File: config.mk
export PLATFORM = ihp-sg13g2
export DESIGN_NAME = snn_lif_layer_tdm
export DESIGN_NICKNAME = d
export VERILOG_FILES = /design/src/rtl/snn_lif_layer_tdm.sv
export SDC_FILE = /design/constraint.sdc
export NUM_CORES = 1
export LEC_CHECK = 0
export BUFFER_PORTS_ARGS = -buffer_cell sg13g2_buf_2
export CAP_MARGIN = 20
export CORE_MARGIN = 30
export CORE_UTILIZATION = 50
export DETAILED_ROUTE_END_ITERATION = 8
export GPL_TIMING_DRIVEN = 0
export PLACE_DENSITY = 0.79
export SLEW_MARGIN = 40
export SYNTH_ARGS = -nofsm -noshare
export SYNTH_HDL_FRONTEND = slang
export SYNTH_SLANG_ARGS = --single-unit
File: constraint.sdc
create_clock -name clk -period 5.1 [get_ports clk]
set_input_delay 0.51 -clock clk [delete_from_list [all_inputs] [get_ports clk]]
set_output_delay 0.51 -clock clk [all_outputs]
set_load 0.02 [all_outputs]
File: src/rtl/snn_lif_layer_tdm.sv
// Time-multiplexed leaky integrate-and-fire layer: one neuron updated per cycle per timestep.
// Optional leak is built only when SNN_LIF_LEAK_EN is defined; otherwise pure integrate-and-fire.
module snn_lif_layer_tdm #(
  parameter int NUM_INPUTS  = 4,
  parameter int NUM_NEURONS = 4,
  parameter int WEIGHT_SIZE = 8,
  parameter int POT_SIZE    = 16,
  parameter int THRESH      = 15,
  parameter int RESET       = 0,
  parameter int REFRAC      = 5,
  parameter int LEAK        = 1,
  localparam int NW = (NUM_NEURONS > 1) ? $clog2(NUM_NEURONS) : 1,
  localparam int IW = (NUM_INPUTS > 1) ? $clog2(NUM_INPUTS) : 1
) (
  input  logic                          clk,
  input  logic                          rst,
  input  logic                          start,
  input  logic [NUM_INPUTS-1:0]         spike_in,
  input  logic                          wr_en,
  input  logic [NW-1:0]                 wr_neuron,
  input  logic [IW-1:0]                 wr_input,
  input  logic signed [WEIGHT_SIZE-1:0] wr_data,
  output logic                          busy,
  output logic                          done,
  output logic [NUM_NEURONS-1:0]        spike_out
);

  localparam int SW  = WEIGHT_SIZE + $clog2(NUM_INPUTS) + 1;
  localparam int RW  = ((POT_SIZE > SW) ? POT_SIZE : SW) + 2;
  localparam int RFW = (REFRAC > 0) ? $clog2(REFRAC + 1) : 1;
  localparam logic signed [RW-1:0] POT_MAX_W = $signed({{(RW-POT_SIZE+1){1'b0}}, {(POT_SIZE-1){1'b1}}});
  localparam logic signed [RW-1:0] POT_MIN_W = $signed({{(RW-POT_SIZE+1){1'b1}}, {(POT_SIZE-1){1'b0}}});
  localparam logic signed [RW-1:0] THRESH_W  = RW'(THRESH);
  localparam logic signed [RW-1:0] RESET_W   = RW'(RESET);
  localparam logic signed [POT_SIZE-1:0] RESET_P = POT_SIZE'(RESET);
  localparam logic [RFW-1:0] REFRAC_R = RFW'(REFRAC);
  localparam logic [NW-1:0]  LAST_IDX = NW'(NUM_NEURONS - 1);

  typedef enum logic [1:0] {S_IDLE, S_UPDATE, S_DONE} state_t;

  state_t                      state_r, state_s;
  logic [NW-1:0]               idx_r;
  logic [NUM_INPUTS-1:0]       spk_lat_r;
  logic                        busy_r, done_r;
  logic [NUM_NEURONS-1:0]      spike_out_r, next_spike_r, spikes_s;
  logic signed [WEIGHT_SIZE-1:0] w_r [NUM_NEURONS][NUM_INPUTS];
  logic signed [POT_SIZE-1:0]  pot_r [NUM_NEURONS];
  logic [RFW-1:0]              refrac_r [NUM_NEURONS];
  logic signed [SW-1:0]        sum_s;
  logic signed [RW-1:0]        pot_ext_s, leaked_s, result_s, sat_s;
  logic                        in_refrac_s, fire_s, spike_bit_s, wr_ok_s;

  assign busy      = busy_r;
  assign done      = done_r;
  assign spike_out = spike_out_r;

  // Synaptic sum of the current neuron over latched active inputs
  always_comb begin
    sum_s = '0;
    for (int i = 0; i < NUM_INPUTS; i++) begin
      if (spk_lat_r[i]) sum_s = sum_s + SW'(w_r[idx_r][i]);
      else              sum_s = sum_s;
    end
  end

  // Leak, integrate, saturate and threshold for the neuron under update
  always_comb begin
    pot_ext_s = RW'(pot_r[idx_r]);
    leaked_s  = pot_ext_s;
`ifdef SNN_LIF_LEAK_EN
    // Leak never overshoots RESET, whichever side the potential sits on
    if (pot_ext_s > RESET_W) begin
      if (pot_ext_s - RESET_W > RW'(LEAK)) leaked_s = pot_ext_s - RW'(LEAK);
      else                                 leaked_s = RESET_W;
    end else if (pot_ext_s < RESET_W) begin
      if (RESET_W - pot_ext_s > RW'(LEAK)) leaked_s = pot_ext_s + RW'(LEAK);
      else                                 leaked_s = RESET_W;
    end else begin
      leaked_s = pot_ext_s;
    end
`else
    leaked_s = pot_ext_s;
`endif
    result_s = leaked_s + RW'(sum_s);
    if (result_s > POT_MAX_W)      sat_s = POT_MAX_W;
    else if (result_s < POT_MIN_W) sat_s = POT_MIN_W;
    else                           sat_s = result_s;
    in_refrac_s = (refrac_r[idx_r] != '0);
    fire_s      = (sat_s >= THRESH_W);
    spike_bit_s = !in_refrac_s && fire_s;
    spikes_s         = next_spike_r;
    spikes_s[idx_r]  = spike_bit_s;
    wr_ok_s = (state_r == S_IDLE) && wr_en &&
              (int'(wr_neuron) < NUM_NEURONS) && (int'(wr_input) < NUM_INPUTS);
  end

  // Next-state logic
  always_comb begin
    state_s = state_r;
    case (state_r)
      S_IDLE: begin
        if (start) state_s = S_UPDATE;
        else       state_s = S_IDLE;
      end
      S_UPDATE: begin
        if (idx_r == LAST_IDX) state_s = S_DONE;
        else                   state_s = S_UPDATE;
      end
      S_DONE:  state_s = S_IDLE;
      default: state_s = S_IDLE;
    endcase
  end

  // Control registers; spike_out is published together with the last neuron's result
  always_ff @(posedge clk or negedge rst) begin
    if (!rst) begin
      state_r      <= S_IDLE;
      idx_r        <= '0;
      spk_lat_r    <= '0;
      busy_r       <= 1'b0;
      done_r       <= 1'b0;
      spike_out_r  <= '0;
      next_spike_r <= '0;
    end else begin
      state_r <= state_s;
      done_r  <= 1'b0;
      if (state_r == S_IDLE && start) begin
        spk_lat_r <= spike_in;
        idx_r     <= '0;
        busy_r    <= 1'b1;
      end else if (state_r == S_UPDATE) begin
        next_spike_r[idx_r] <= spike_bit_s;
        if (idx_r == LAST_IDX) begin
          spike_out_r <= spikes_s;
          busy_r      <= 1'b0;
          done_r      <= 1'b1;
        end else begin
          idx_r <= idx_r + NW'(1);
        end
      end else begin
        busy_r <= busy_r;
      end
    end
  end

  // Weight memory write port, open only in IDLE
  always_ff @(posedge clk or negedge rst) begin
    if (!rst) begin
      for (int n = 0; n < NUM_NEURONS; n++)
        for (int i = 0; i < NUM_INPUTS; i++)
          w_r[n][i] <= '0;
    end else if (wr_ok_s) begin
      w_r[wr_neuron][wr_input] <= wr_data;
    end else begin
      w_r <= w_r;
    end
  end

  // Membrane potential and refractory counters
  always_ff @(posedge clk or negedge rst) begin
    if (!rst) begin
      for (int n = 0; n < NUM_NEURONS; n++) begin
        pot_r[n]    <= RESET_P;
        refrac_r[n] <= '0;
      end
    end else if (state_r == S_UPDATE) begin
      if (in_refrac_s) begin
        refrac_r[idx_r] <= refrac_r[idx_r] - RFW'(1);
        pot_r[idx_r]    <= RESET_P;
      end else if (fire_s) begin
        refrac_r[idx_r] <= REFRAC_R;
        pot_r[idx_r]    <= RESET_P;
      end else begin
        pot_r[idx_r]    <= sat_s[POT_SIZE-1:0];
      end
    end else begin
      pot_r <= pot_r;
    end
  end

endmodule
Word level (Yosys, flattened, before mapping)
Index checks and enable logic that the tools add are counted.

cells by class
  add/sub/neg operators = 6
  $lt $le $gt $ge = 11
  equal/unequal tests = 3
  multiplexer cells = 45
  bitwise operators = 9
  reduce and logical (&&, ||, !) cells = 18

operators with widths
  kind                                                                             count
  128-bit bitwise mux                                                              1
  64-bit two-way mux                                                               2
  32-bit two-way mux                                                               3
  64-bit bitwise AND                                                               1
  32-bit binary-select mux with 2-bit select                                       1
  64-bit bitwise mux                                                               1
  32-bit demux with 2-bit select                                                   1
  64-bit NOT                                                                       1
  16-bit two-way mux                                                               3
  11-bit two-way mux                                                               4
  18-bit two-way mux                                                               2
  11-bit by 8-bit adder with 11-bit output                                         3
  16-bit binary-select mux with 2-bit select                                       1
  16-bit demux with 2-bit select                                                   1
  12-bit two-way mux                                                               2
  18-bit by 5-bit >= comparator with 1-bit output (second input constant)          1
  16-bit by 11-bit adder with 17-bit output                                        1
  17-bit by 16-bit > comparator with 1-bit output (second input constant)          1
  17-bit by 16-bit less-than comparator with 1-bit output (second input constant)  1
  8-bit demux with 2-bit select                                                    1
  12-bit bitwise mux                                                               1
  3-bit >= comparator (second input constant)                                      3
  3-bit by 1-bit less-than comparator with 1-bit output (second input constant)    3
  3-bit two-way mux                                                                3
  other kinds (27)                                                                 50

storage, ports and cells
  bits in registers = 222
  bits of input ports = 20

Longest topological paths before layout
Gate-level depths: netlist (run 1).

  depth in word-level cells = 18
  gate-level depth with buffers = 32

Worst setup path after synthesis (run 1)
OpenSTA, ideal clock, no wires.

  path type = register to register
  start point = reg idx_r[1]
  end point = reg refrac_r[9] (netlist bit)
  setup time = 125 ps
  data arrival time = 3884 ps
  required time = 4975 ps
  slack = 1091 ps
  stages on the path, launching flop included = 32
  clock period less this slack = 4009 ps
  cell sequence = dfrbpq_1 -> buf_8 -> mux4_1 -> nor2_1 -> a21oi_2 -> o21ai_1 -> buf_4 -> mux2_1 -> or4_1 -> buf_4 -> a221oi_1 -> and4_2 -> nor3_1 -> nand3b_1 -> xor2_1 -> buf_2 -> a221oi_1 -> nor4_2 -> or3_1 -> buf_2 -> a21o_1 -> buf_4 -> a221oi_1 -> buf_4 -> nor2_1 -> or3_1 -> a221oi_1 -> a21o_2 -> buf_8 -> buf_16 -> nand2b_1 -> xnor2_1

on the way
  word-level cells in the longest chain between the ends = 18

ends and longest elaborated chain
  what                                                     line  text
  start, declared                                          42    logic [NW-1:0] idx_r;
  start signal, assigned                                   138   idx_r <= idx_r + NW'(1);
  2-bit NOT with 3-bit output (implied by the code) (*)    -
  32-bit binary-select mux with 2-bit select               61    if (spk_lat_r[i]) sum_s = sum_s + SW'(w_r[idx_r][i]);
  32-bit two-way mux (implied by the code) (2 in a row)    61
  11-bit two-way mux                                       61
  11-bit by 8-bit adder with 11-bit output                 61
  11-bit two-way mux                                       61
  11-bit by 8-bit adder with 11-bit output                 61
  11-bit two-way mux                                       61
  11-bit by 8-bit adder with 11-bit output                 61
  11-bit two-way mux                                       61
  16-bit by 11-bit adder with 17-bit output                84    result_s = leaked_s + RW'(sum_s);
  17-bit by 16-bit less-than comparator with 1-bit output  86    else if (result_s < POT_MIN_W) sat_s = POT_MIN_W;
  18-bit two-way mux                                       86
  18-bit two-way mux                                       85    if (result_s > POT_MAX_W) sat_s = POT_MAX_W;
  18-bit by 5-bit >= comparator with 1-bit output          89    fire_s = (sat_s >= THRESH_W);
  2-bit nonzero test (no source line)                      -
  2-bit AND reduction (no source line)                     -
  end signal, assigned by index                            168   refrac_r[idx_r] <= refrac_r[idx_r] - RFW'(1);
  end, declared                                            48    logic [RFW-1:0] refrac_r [NUM_NEURONS];

Mark *: on every way between the ends. The rest lies on a longest branch, timed or not. The select of a mux whose other input is x is not followed.
A chain may end at the register's enable or synchronous reset.

Worst setup path in the final report (run 1)
  start point = reg idx_r[1]
  end point = reg pot_r[43] (netlist bit)

on the way
  word-level cells in the longest chain between the ends = 18

ends and longest elaborated chain
  what                                                                                   line     text
  2-bit NOT with 3-bit output (implied by the code) (*)                                  -
  32-bit binary-select mux with 2-bit select                                             61
  32-bit two-way mux (implied by the code) (2 in a row)                                  61
  11-bit two-way mux                                                                     61
  11-bit by 8-bit adder with 11-bit output                                               61
  11-bit two-way mux                                                                     61
  11-bit by 8-bit adder with 11-bit output                                               61
  11-bit two-way mux                                                                     61
  11-bit by 8-bit adder with 11-bit output                                               61
  11-bit two-way mux                                                                     61
  16-bit by 11-bit adder with 17-bit output                                              84
  17-bit by 16-bit less-than comparator with 1-bit output                                86
  18-bit two-way mux                                                                     86
  18-bit two-way mux                                                                     85
  18-bit by 5-bit >= comparator with 1-bit output or 64-bit bitwise mux (tied branches)  89, 174
  64-bit two-way mux                                                                     170      end else if (fire_s) begin
  64-bit two-way mux (*)                                                                 167      if (in_refrac_s) begin
  end signal, assigned by index                                                          174      pot_r[idx_r] <= sat_s[POT_SIZE-1:0];
  end signal, assigned                                                                   177      pot_r <= pot_r;
  end, declared                                                                          47       logic signed [POT_SIZE-1:0] pot_r [NUM_NEURONS];

Marks and branches as above.

==> reports/results.ini, run 1 <==
[sta]
worstMarginPinSlew_ns=0.6429
report.final.slew_viol_count=0
slew_headroom_pct=74.36
max_frequency_mhz=207.0
max_fanout_violation_count=0
final-setup-viol-count=0
finClkSkew_ns=0.01001
finalHoldViolCount=0
fin_setup_tns_ns=0
fin_crit_ns=4.830
period_share_pct=94.71

[place]
dpl.hpwl_mm=36.64
portBuffers=15
gpl.final_weighted_congestion=0.4786

[synth]
synthesis.nets=1357
synth_warnings=1
ys_ff_latch=220
synthesis.instances=1337
synth.avg_cell_area_um2=18.01
synth_sequential_area_ratio_pct=44.77
synthDistinctLibCells=39
synth.cell_area_mm2=0.02408

[layout]
multi_input_area_mm2=0.01193
post_route_cells_drive_above_1_share_pct=9.788
n_antenna_cell=0
fillers=2358
area_delta_synth_final_pct=10.96
num-nets-final=1533
sequential_cell_area_mm2=0.01078

[route]
metal4RoutedLength_mm=1.990
route.detailed.drc=0
post_drt_via_cell_ratio=7.246
wl_per_cell_um=33.18
route.vias.total=10960
postRouteWirelength_mm=50.17
routed_metal3_length_mm=21.70
firstDrtPassIters=5
wl_metal2_mm=26.48
postRouteAntennaNets=0
number_of_drc_markers_in_iteration_0=825

[status]
run_status=complete, no violations

[clock_tree]
cts.reportedPaths.clkPinSlew_ns=0.03
clk_root_buffer_cell=buf_8
skew_pair_late_insertion_delay_ns=0.30
tritoncts_num_sinks=220
cts.htree.levels=2
clock_tree.buffer_depth=3
cts_inserted_buffers=33
cts_tree=built

[grt]
antenna_found_initial=0
grt_pass1_wl_mm=76.88
first_global_vias=10840
grt_util_all_layers_pct=8.255
grt_start_max_net_pins=9
global_route.overflow_total=0

[setup_path]
critical_path_source_type=register
reg2regPathDepth=36
setup.reg_to_reg.worst_slack_ns=0.27
worstPathMaxFanout=8
worstSetupPathType=reg -> reg
crit_slowest_cell=mux4_1
end_kind=register
worstReg2RegStart=idx_r[1]
cp_data_required_time_ns=5.26
r2r_end=pot_r[43]
worst_path_most_repeated_cell=buf_4
critPathMaxStageDelay_ns=0.26
timing.critical_path.arrival_ns=4.99

[floorplan]
floorplan.io_pins=26
num_rows=57
initial_utilization_pct=51.05
n_tap_cell=0
floorplan.die_area_mm2=0.07808
horiz_die_dim_um=279.4
die_h_um=279.4
core_area_mm2=0.04716

[min_path]
worstHoldPathCells=1
holdCritStartpoint=refrac_r[9]
hold_path.class=reg -> reg
whs_endpoint=refrac_r[9]

[job]
drv_cap=0

layer usage:
| metal | vias up | share of wire, % | global-route usage, % |
|---|---|---|---|
| Metal1 | 5332 | - | - |
| Metal4 | 0 | 4.0 | 0.2212 |
| Metal3 | 378 | 43 | 12.65 |
| Metal5 | - | 0 | 0 |
| Metal2 | 5246 | 53 | 21.03 |
timing repair:
action	in CTS	in global routing
setup endpoints to repair	79	75
setup buffers	9	19
hold buffers	0	0
resized for setup	22	19
pin swaps	8	17
worst max-delay path by stage:
stage | startpoint | to | slack, ns | cells after the start
floorplan | idx_r[1] | refrac_r[9] | 1.09 | 31
global placement | idx_r[1] | pot_r[35] | 0.55 | 30
detailed placement | idx_r[1] | pot_r[16] | -1.17 | 32
CTS | idx_r[1] | pot_r[45] | 0.04 | 35
global route | idx_r[1] | pot_r[27] | -0.002 | 38
finish | idx_r[1] | pot_r[43] | 0.27 | 36
cells by family after synthesis:
family	share of synthesized area (%)
buffers and inverters	5.841
XOR/XNOR	1.688
AND/OR/NAND/NOR	17.30
AO/OA/AOI/OAI	10.43
multiplexers	19.98
flip-flops	44.77
cell type report:
| class | instances | area share, % |
|---|---|---|
| buffer | 125 | 4.374 |
| clock inverter | 1 | 0.04075 |
| sequential | 220 | 40.34 |
| timing repair buffer | 142 | 4.490 |
| clock buffer | 33 | 5.196 |
| multi-input combinational | 947 | 44.65 |
| inverter | 44 | 0.9033 |
placed cells by master, fill, tap and decap left out, drive strengths merged, types with 15 or more instances in the layout:
cell type and n:
and2 24, mux4 51, and3 15, a22oi 32
a21o 29, nand4 17, mux2 158, nor4 16
o21ai 123, buf 300, nor3 30, nand3 32
xnor2 21, a221oi 18, nand2b 31, a21oi 44
dfrbpq 220, or2 17, inv 45, nor2 83
nand2 157
cell usage after synthesis, drive strengths merged:
cell type  number  area (um2)
a21oi          44       415.5
mux2          158        2867
nor4           16       217.7
mux4           51        1943
nor2b          10       90.72
inv            44       239.5
nand3b         11       139.7
nand3          32       290.3
and3           15       190.5
and4            6       88.91
or3            10       127.0
nor3           30       272.2
or2            17       154.2
a21o           29       370.1
a22oi          32       347.2
xnor2          21       304.8
nand2         157        1179
or4             5       72.58
o21ai         123        1116
and2           24       217.7
a221oi         18       261.3
dfrbpq        220       10780
xor2            7       101.6
nand2b         31       324.8
nor2           83       613.3
nand4          17       185.1
buf           126        1167
stage by stage:
stage	cell area, um2	hold WS, ns	util, %	std cells	worst slack (ns)
floorplan	24080	0.2602	-	1337	1.091
global placement	24210	0.2710	51.34	1352	0.5515
detailed placement	24930	0.2753	52.86	1451	-1.170
CTS	26470	0.2832	56.13	1494	0.04321
global route	26710	0.2967	56.64	1512	-0.001522
finish	26710	0.2788	56.64	1512	0.2696
registers in the layout, indices dropped and copies added, names as in the netlist, 2 cells and up:
| signal | cells |
|---|---|
| idx_r | 2 |
| pot_r | 64 |
| refrac_r | 12 |
| spk_lat_r | 4 |
| w_r | 128 |
| next_spike_r | 3 |
| spike_out | 4 |
critical path: cells and delay by family, from the launching register on:
kind,cells,cell delay (ns)
xor gates and xnor gates,1,0.13
AOI/OAI and AO/OA,9,1.25
muxes,2,0.45
DFF,1,0.22
and+or+nand+nor,10,1.25
buffers and inverters,14,1.39
Power of run 1 is left out: the tool's default activity adds up to more than one toggle a clock period on the data nets, which glitch-free logic cannot reach.
==> run 2: changes to the inputs <==
--- a/config.mk
+++ b/config.mk
@@ -5,6 +5,7 @@
 export SDC_FILE = /design/constraint.sdc
 export NUM_CORES = 1
 export LEC_CHECK = 0
+export ABC_AREA = 1
 export BUFFER_PORTS_ARGS = -buffer_cell sg13g2_buf_2
 export CAP_MARGIN = 20
 export CORE_MARGIN = 30
==> run 2 against run 1 <==
Net effect: first-iteration DRC count rose by 10%; critical path type unchanged; clock skew decreased by 0.0049 ns; final area fell by 1.5%; sequential cell count stayed put.
==> reports/results.ini, run 2 <==
[clock_tree]
cts_inserted_buffers=33  ; unchanged
clk_root_buffer_cell=buf_8
clock_tree.buffer_depth=3  ; unchanged
tritoncts_num_sinks=220  ; unchanged
cts.htree.levels=2  ; unchanged
hold_buffers=0  ; unchanged
cts.reportedPaths.clkPinSlew_ns=0.03  ; about the same
skew_pair_late_insertion_delay_ns=0.31  ; about the same
cts_tree=built

[setup_path]
critPathMaxStageDelay_ns=0.23  ; -0.03 ns
critPathTopFamily=simple AND/OR/NAND/NOR gates
critical_path_source_type=register
end_kind=register
worstSetupPathType=reg -> reg
cp_data_required_time_ns=5.29  ; +0.03 ns
crit_slowest_cell=dfrbpq_2
critPathBufInv=17  ; +3
worst_path_most_repeated_cell=nand2_2
worstPathMaxFanout=8  ; unchanged
timing.critical_path.arrival_ns=5.03  ; +0.04 ns

[sta]
slew_headroom_pct=84.39  ; +10 points
rsz0062_at_grt=yes
report.final.slew_viol_count=0  ; unchanged
max_fanout_violation_count=0  ; unchanged
max_frequency_mhz=206.7  ; -0.16%
final-setup-viol-count=0  ; unchanged
finalHoldViolCount=0  ; unchanged
worstMarginPinSlew_ns=0.3914  ; -0.2515 ns
worst_hold_margin_ns=0.2881  ; +0.009303 ns
period_share_pct=94.86  ; +0.15 points
finClkSkew_ns=0.005153  ; -0.004853 ns
fin_crit_ns=4.838  ; +0.007527 ns

[place]
portBuffers=25  ; +10
dp.cells=1750  ; +21%
dpl.hpwl_mm=40.73  ; +11%
gpl.final_weighted_congestion=0.4817  ; +0.65%

[route]
postRouteWirelength_mm=53.38  ; +6.4%
metal4RoutedLength_mm=4.383  ; +120%
firstDrtPassIters=5  ; unchanged
route.vias.total=12450  ; +14%
wl_metal2_mm=25.34  ; -4.3%
number_of_drc_markers_in_iteration_0=911  ; +10%
wl_per_cell_um=28.92  ; -13%
route.detailed.drc=0  ; unchanged
post_drt_via_cell_ratio=6.743  ; -6.9%
postRouteAntennaNets=0  ; unchanged
routed_metal3_length_mm=23.53  ; +8.4%

[grt]
antenna_found_initial=0  ; unchanged
grt_pass1_wl_mm=80.67  ; +4.9%
grt_util_all_layers_pct=8.885  ; +0.63 points
global_route.overflow_total=0  ; unchanged
first_global_vias=11820  ; +9.1%
grt_start_max_net_pins=9  ; unchanged

[layout]
reg.largest.list=w_r (128), pot_r (64), refrac_r (12)
n_antenna_cell=0  ; unchanged
num-nets-final=1867  ; +22%
layout_cells_excl_fill=1846  ; +22%
layout.core_utilization_pct=58.20  ; +1.6 points
largest_register_ff_count=128  ; unchanged
layout_common_cells=nand2_1 (431), dfrbpq_1 (218), buf_1 (217), o21ai_1 (165), nand3_1 (121)
most_common_library_cell_in_the_layout_ignoring_fill_and_taps=nand2_1
area_delta_synth_final_pct=14.97
top_register=w_r
post_route_cells_drive_above_1_share_pct=14.03  ; +4.2 points

[status]
run_status=complete, no violations

[floorplan]
num_rows=56  ; -1.8%
core_area_mm2=0.04521  ; -4.1%
die_h_um=274.0  ; -2.0%
floorplan.die_area_mm2=0.07505  ; -3.9%
n_tap_cell=0  ; unchanged
initial_utilization_pct=50.62  ; -0.43 points
horiz_die_dim_um=274.0  ; -2.0%
floorplan.io_pins=26  ; unchanged

[synth]
ys_ff_latch=220  ; unchanged
yosysMostFrequentCell=nand2_1
synth.cell_area_mm2=0.02289  ; -4.9%
yosysTopAreaCellShare_pct=47.09  ; +2.3 points
synth.largest_area_cell=dfrbpq_1
synthDistinctLibCells=34  ; -13%
synth_sequential_area_ratio_pct=47.09  ; +2.3 points
synthesis.nets=1627  ; +20%
synthFlopType=dfrbpq_1
synth.avg_cell_area_um2=14.24  ; -21%
synthesis.instances=1607  ; +20%
synth_warnings=1  ; unchanged
synth_top_cells_by_count=nand2_1 (451), dfrbpq_1 (220), o21ai_1 (165)
synth.area.top_cells=dfrbpq_1 (47%), nand2_1 (14%), o21ai_1 (6.5%)

[job]
drv_cap=0  ; unchanged

[min_path]
hold_path.class=reg -> reg

run 2: cell types whose count changed after synthesis, moves of 42 or more:
cell	before	now
nand2_1	146	451
mux2_1	158	1
nand3_1	32	121
nand2_2	11	82
mux4_1	51	0
inv_1	44	90
o21ai_1	123	165
run 2: worst reg2reg max path, delay by kind of cell, from the launching register on:
| kind | cells | stage delay [ns] |
|---|---|---|
| AOI/OAI and AO/OA | 4 | 0.37 |
| buffers and inverters | 17 | 1.48 |
| and+or+nand+nor | 39 | 2.65 |
| DFF | 1 | 0.23 |
run 2: routing by layer:
metal / part of all wire (%) / vias to the layer above / global-route usage (%)
Metal1: - / 5964 / -
Metal2: 47 / 5793 / 21.42
Metal3: 44 / 674 / 14.14
Metal4: 8.2 / 16 / 0.8141
Metal5: 0.23 / - / 0
run 2: cells by family (layout without fill, tap and decap cells):
| family | Yosys count | after routing | synth area share [%] |
|---|---|---|---|
| AO/OA/AOI/OAI | 322 | 322 | 13.67 |
| XOR/XNOR | 35 | 35 | 2.220 |
| buffers and inverters | 184 | 423 | 6.358 |
| flip-flops | 220 | 220 | 47.09 |
| multiplexers | 1 | 1 | 0.07928 |
| AND/OR/NAND/NOR | 845 | 845 | 30.58 |
run 2: timing repair:
action                     4_1_cts  5_1_grt
setup buffers                   13       53
pin swaps                        7       45
setup endpoints to repair       79       79
gates cloned                     0        0
gates resized for setup         29       67
hold endpoints to repair         0        0
run 2: final cells by class:
type,instances,area [um2]
buffer,83,792.9
clock buffer,33,1388
clock inverter,1,10.89
fill,2407,18900
inverter,97,560.7
multi-input combinational,1203,10790
sequential,220,10780
timing repair buffer,209,1987
run 2: per-stage QoR:
step                TNS (ns)  instance area [um2]  setup WS (ns)
floorplan                  0                22890          1.224
global placement           0                23120         0.5125
detailed placement    -45.07                23970         -1.028
CTS                        0                25560       0.007458
global route          -2.643                26310        -0.1406
finish                     0                26310         0.2621
run 2: final timing paths:
path                           from   endpoint  slack (ns)  cells past startpoint
min                        w_r[123]   w_r[123]        0.29                      2
min reg2reg                w_r[123]   w_r[123]        0.29                      2
min in group asynchronous       rst    w_r[93]        0.79                      3
max reg2reg                idx_r[1]  pot_r[25]        0.26                     60
max in group asynchronous       rst    w_r[51]        3.49                      6
max                        idx_r[1]  pot_r[25]        0.26                     60
Power of run 2 is left out for the same reason.
==> run 3: changes to the inputs <==
--- a/config.mk
+++ b/config.mk
@@ -11,7 +11,6 @@
 export CORE_MARGIN = 30
 export CORE_UTILIZATION = 50
 export DETAILED_ROUTE_END_ITERATION = 8
-export GPL_TIMING_DRIVEN = 0
 export PLACE_DENSITY = 0.79
 export SLEW_MARGIN = 40
 export SYNTH_ARGS = -nofsm -noshare
==> run 3 against run 2 <==
Net effect: final area decreased by 4.7%; register-to-register slack improved by 0.18 ns; global-route usage decreased by 1.4 points; critical path depth decreased by 9; sequential share of layout area increased by 2.0 points; clock skew increased by 0.0080 ns; first-iteration DRC count decreased by 17%; highest routed layer unchanged; wire length decreased by 18%; clock-buffer cell count unchanged; maximum frequency increased by 3.8%.
==> reports/results.ini, run 3 (synthesis gave the netlist of run 2 again) <==
[clock_tree]
hold_buffers=0  ; unchanged
cts.reportedPaths.clkPinSlew_ns=0.03  ; about the same
clk_root_buffer_cell=buf_8
cts_inserted_buffers=33  ; unchanged
tritoncts_num_sinks=220  ; unchanged
cts_tree=built
cts.htree.levels=2  ; unchanged
skew_pair_late_insertion_delay_ns=0.31  ; about the same
clock_tree.buffer_depth=3  ; unchanged

[setup_path]
critPathBufInv=5  ; -12
timing.critical_path.arrival_ns=4.86  ; -0.17 ns
critical_path_source_type=register
crit_slowest_cell=dfrbpq_2
worstSetupPathType=reg -> reg
critPathTopFamily=simple AND/OR/NAND/NOR gates
end_kind=register
worstPathMaxFanout=8  ; unchanged
cp_data_required_time_ns=5.29  ; about the same
worstSetupStartpoint=idx_r[0]
worstReg2RegStart=idx_r[0]
critPathMaxStageDelay_ns=0.20  ; -0.03 ns
worst_path_most_repeated_cell=nand2_2

[layout]
area_delta_synth_final_pct=9.521
layout_common_cells=nand2_1 (446), dfrbpq_1 (218), buf_1 (166), o21ai_1 (165), nand3_1 (121)
n_antenna_cell=0  ; unchanged
top_register=w_r
reg.largest.list=w_r (128), pot_r (64), refrac_r (12)
post_route_cells_drive_above_1_share_pct=11.47  ; -2.6 points
largest_register_ff_count=128  ; unchanged
fillers=2436  ; +1.2%
most_common_library_cell_in_the_layout_ignoring_fill_and_taps=nand2_1
num-nets-final=1782  ; -4.6%

[grt]
first_global_vias=11160  ; -5.6%
grt_util_all_layers_pct=7.447  ; -1.4 points
global_route.overflow_total=0  ; unchanged
grt_start_max_net_pins=9  ; unchanged
antenna_found_initial=0  ; unchanged
grt_pass1_wl_mm=70.26  ; -13%

[floorplan]
horiz_die_dim_um=274.0  ; unchanged
initial_utilization_pct=50.62  ; unchanged
floorplan.die_area_mm2=0.07505  ; unchanged
core_area_mm2=0.04521  ; unchanged
die_h_um=274.0  ; unchanged
n_tap_cell=0  ; unchanged
num_rows=56  ; unchanged
floorplan.io_pins=26  ; unchanged

[place]
gpl.final_weighted_congestion=0.4833  ; +0.33%
portBuffers=25  ; unchanged
dpl.hpwl_mm=33.59  ; -18%
dpl_worst_slack_ns=0.06375  ; +1.091 ns

[sta]
worstMarginPinSlew_ns=0.4214  ; +0.03001 ns
final-setup-viol-count=0  ; unchanged
fin_crit_ns=4.662  ; -0.1759 ns
max_fanout_violation_count=0  ; unchanged
finalHoldViolCount=0  ; unchanged
slew_headroom_pct=83.19  ; -1.2 points
max_frequency_mhz=214.5  ; +3.8%
post-route-worst-setup-slack_ns=0.4380  ; +0.1759 ns
period_share_pct=91.41  ; -3.4 points
finClkSkew_ns=0.01318  ; +0.008031 ns
report.final.slew_viol_count=0  ; unchanged

[route]
route.vias.total=11400  ; -8.4%
wl_per_cell_um=25.00  ; -14%
routed_metal3_length_mm=19.47  ; -17%
metal4RoutedLength_mm=2.104  ; -52%
route.detailed.drc=0  ; unchanged
wl_metal2_mm=22.44  ; -11%
number_of_drc_markers_in_iteration_0=758  ; -17%
post_drt_via_cell_ratio=6.473  ; -4.0%
postRouteAntennaNets=0  ; unchanged
firstDrtPassIters=5  ; unchanged
postRouteWirelength_mm=44.03  ; -18%

[status]
run_status=complete, no violations

[job]
drv_cap=0  ; unchanged

[min_path]
holdCritStartpoint=w_r[99]
hold_path.class=reg -> reg

-- run 3: changes by cell type in the layout (fill, tap and decap cells not counted), moves of 5 or more --
cell / delta
a21oi_1: +5
a21oi_2: -5
buf_1: -51
buf_16: -8
buf_2: -7
buf_4: -9
buf_8: -10
nand2_1: +15
nand2_2: -15
-- run 3: what timing repair did --
item	4_1_cts	5_1_grt
resized for setup	1	31
gates cloned	0	0
pin swaps	0	6
setup buffers	1	23
endpoints found under the setup margin	2	79
-- run 3: path summary, 6_finish.rpt --
| kind | slack, ns | depth (start not counted) | to |
|---|---|---|---|
| hold / removal | 0.29 | 2 | w_r[99] |
| min in group asynchronous | 0.66 | 2 | w_r[115] |
| setup reg to reg | 0.44 | 51 | pot_r[14] |
| max in group asynchronous | 3.21 | 7 | w_r[38] |
| setup / recovery | 0.44 | 51 | pot_r[14] |
| hold reg to reg | 0.29 | 2 | w_r[99] |
-- run 3: routing by layer --
metal,track usage (%),part of all wire (%)
Metal2,18.68,51
Metal4,0.2092,4.8
Metal5,0,0.045
Metal3,11.65,44
-- run 3: cell type report --
class	count	area (um2)	area share (%)
multi-input combinational	1203	10710	42.73
inverter	97	558.8	2.229
timing repair buffer	207	1617	6.449
clock inverter	1	10.89	0.04343
clock buffer	33	1388	5.537
sequential	220	10780	43.01
-- run 3: worst reg2reg max path: cells and delay by family (launching register included) --
family	cells	stage delay, ns
AO/OA/AOI/OAI	2	0.20
AND/OR/NAND/NOR	42	3.25
flip-flops	1	0.20
buffers and inverters	5	0.61
XOR/XNOR	2	0.26
-- run 3: metrics by stage --
| step | hold slack (ns) | area [um2] | setup TNS [ns] | instances | util [%] |
|---|---|---|---|---|---|
| floorplan | 0.2609 | 22890 | 0 | 1607 | - |
| global placement | 0.2769 | 23370 | 0 | 1703 | 51.69 |
| detailed placement | 0.2795 | 23370 | 0 | 1703 | 51.69 |
| CTS | 0.2886 | 24780 | 0 | 1738 | 54.80 |
| global route | 0.2990 | 25070 | -0.3088 | 1761 | 55.44 |
| finish | 0.2872 | 25070 | 0 | 1761 | 55.44 |
Power of run 3 is left out for the same reason.
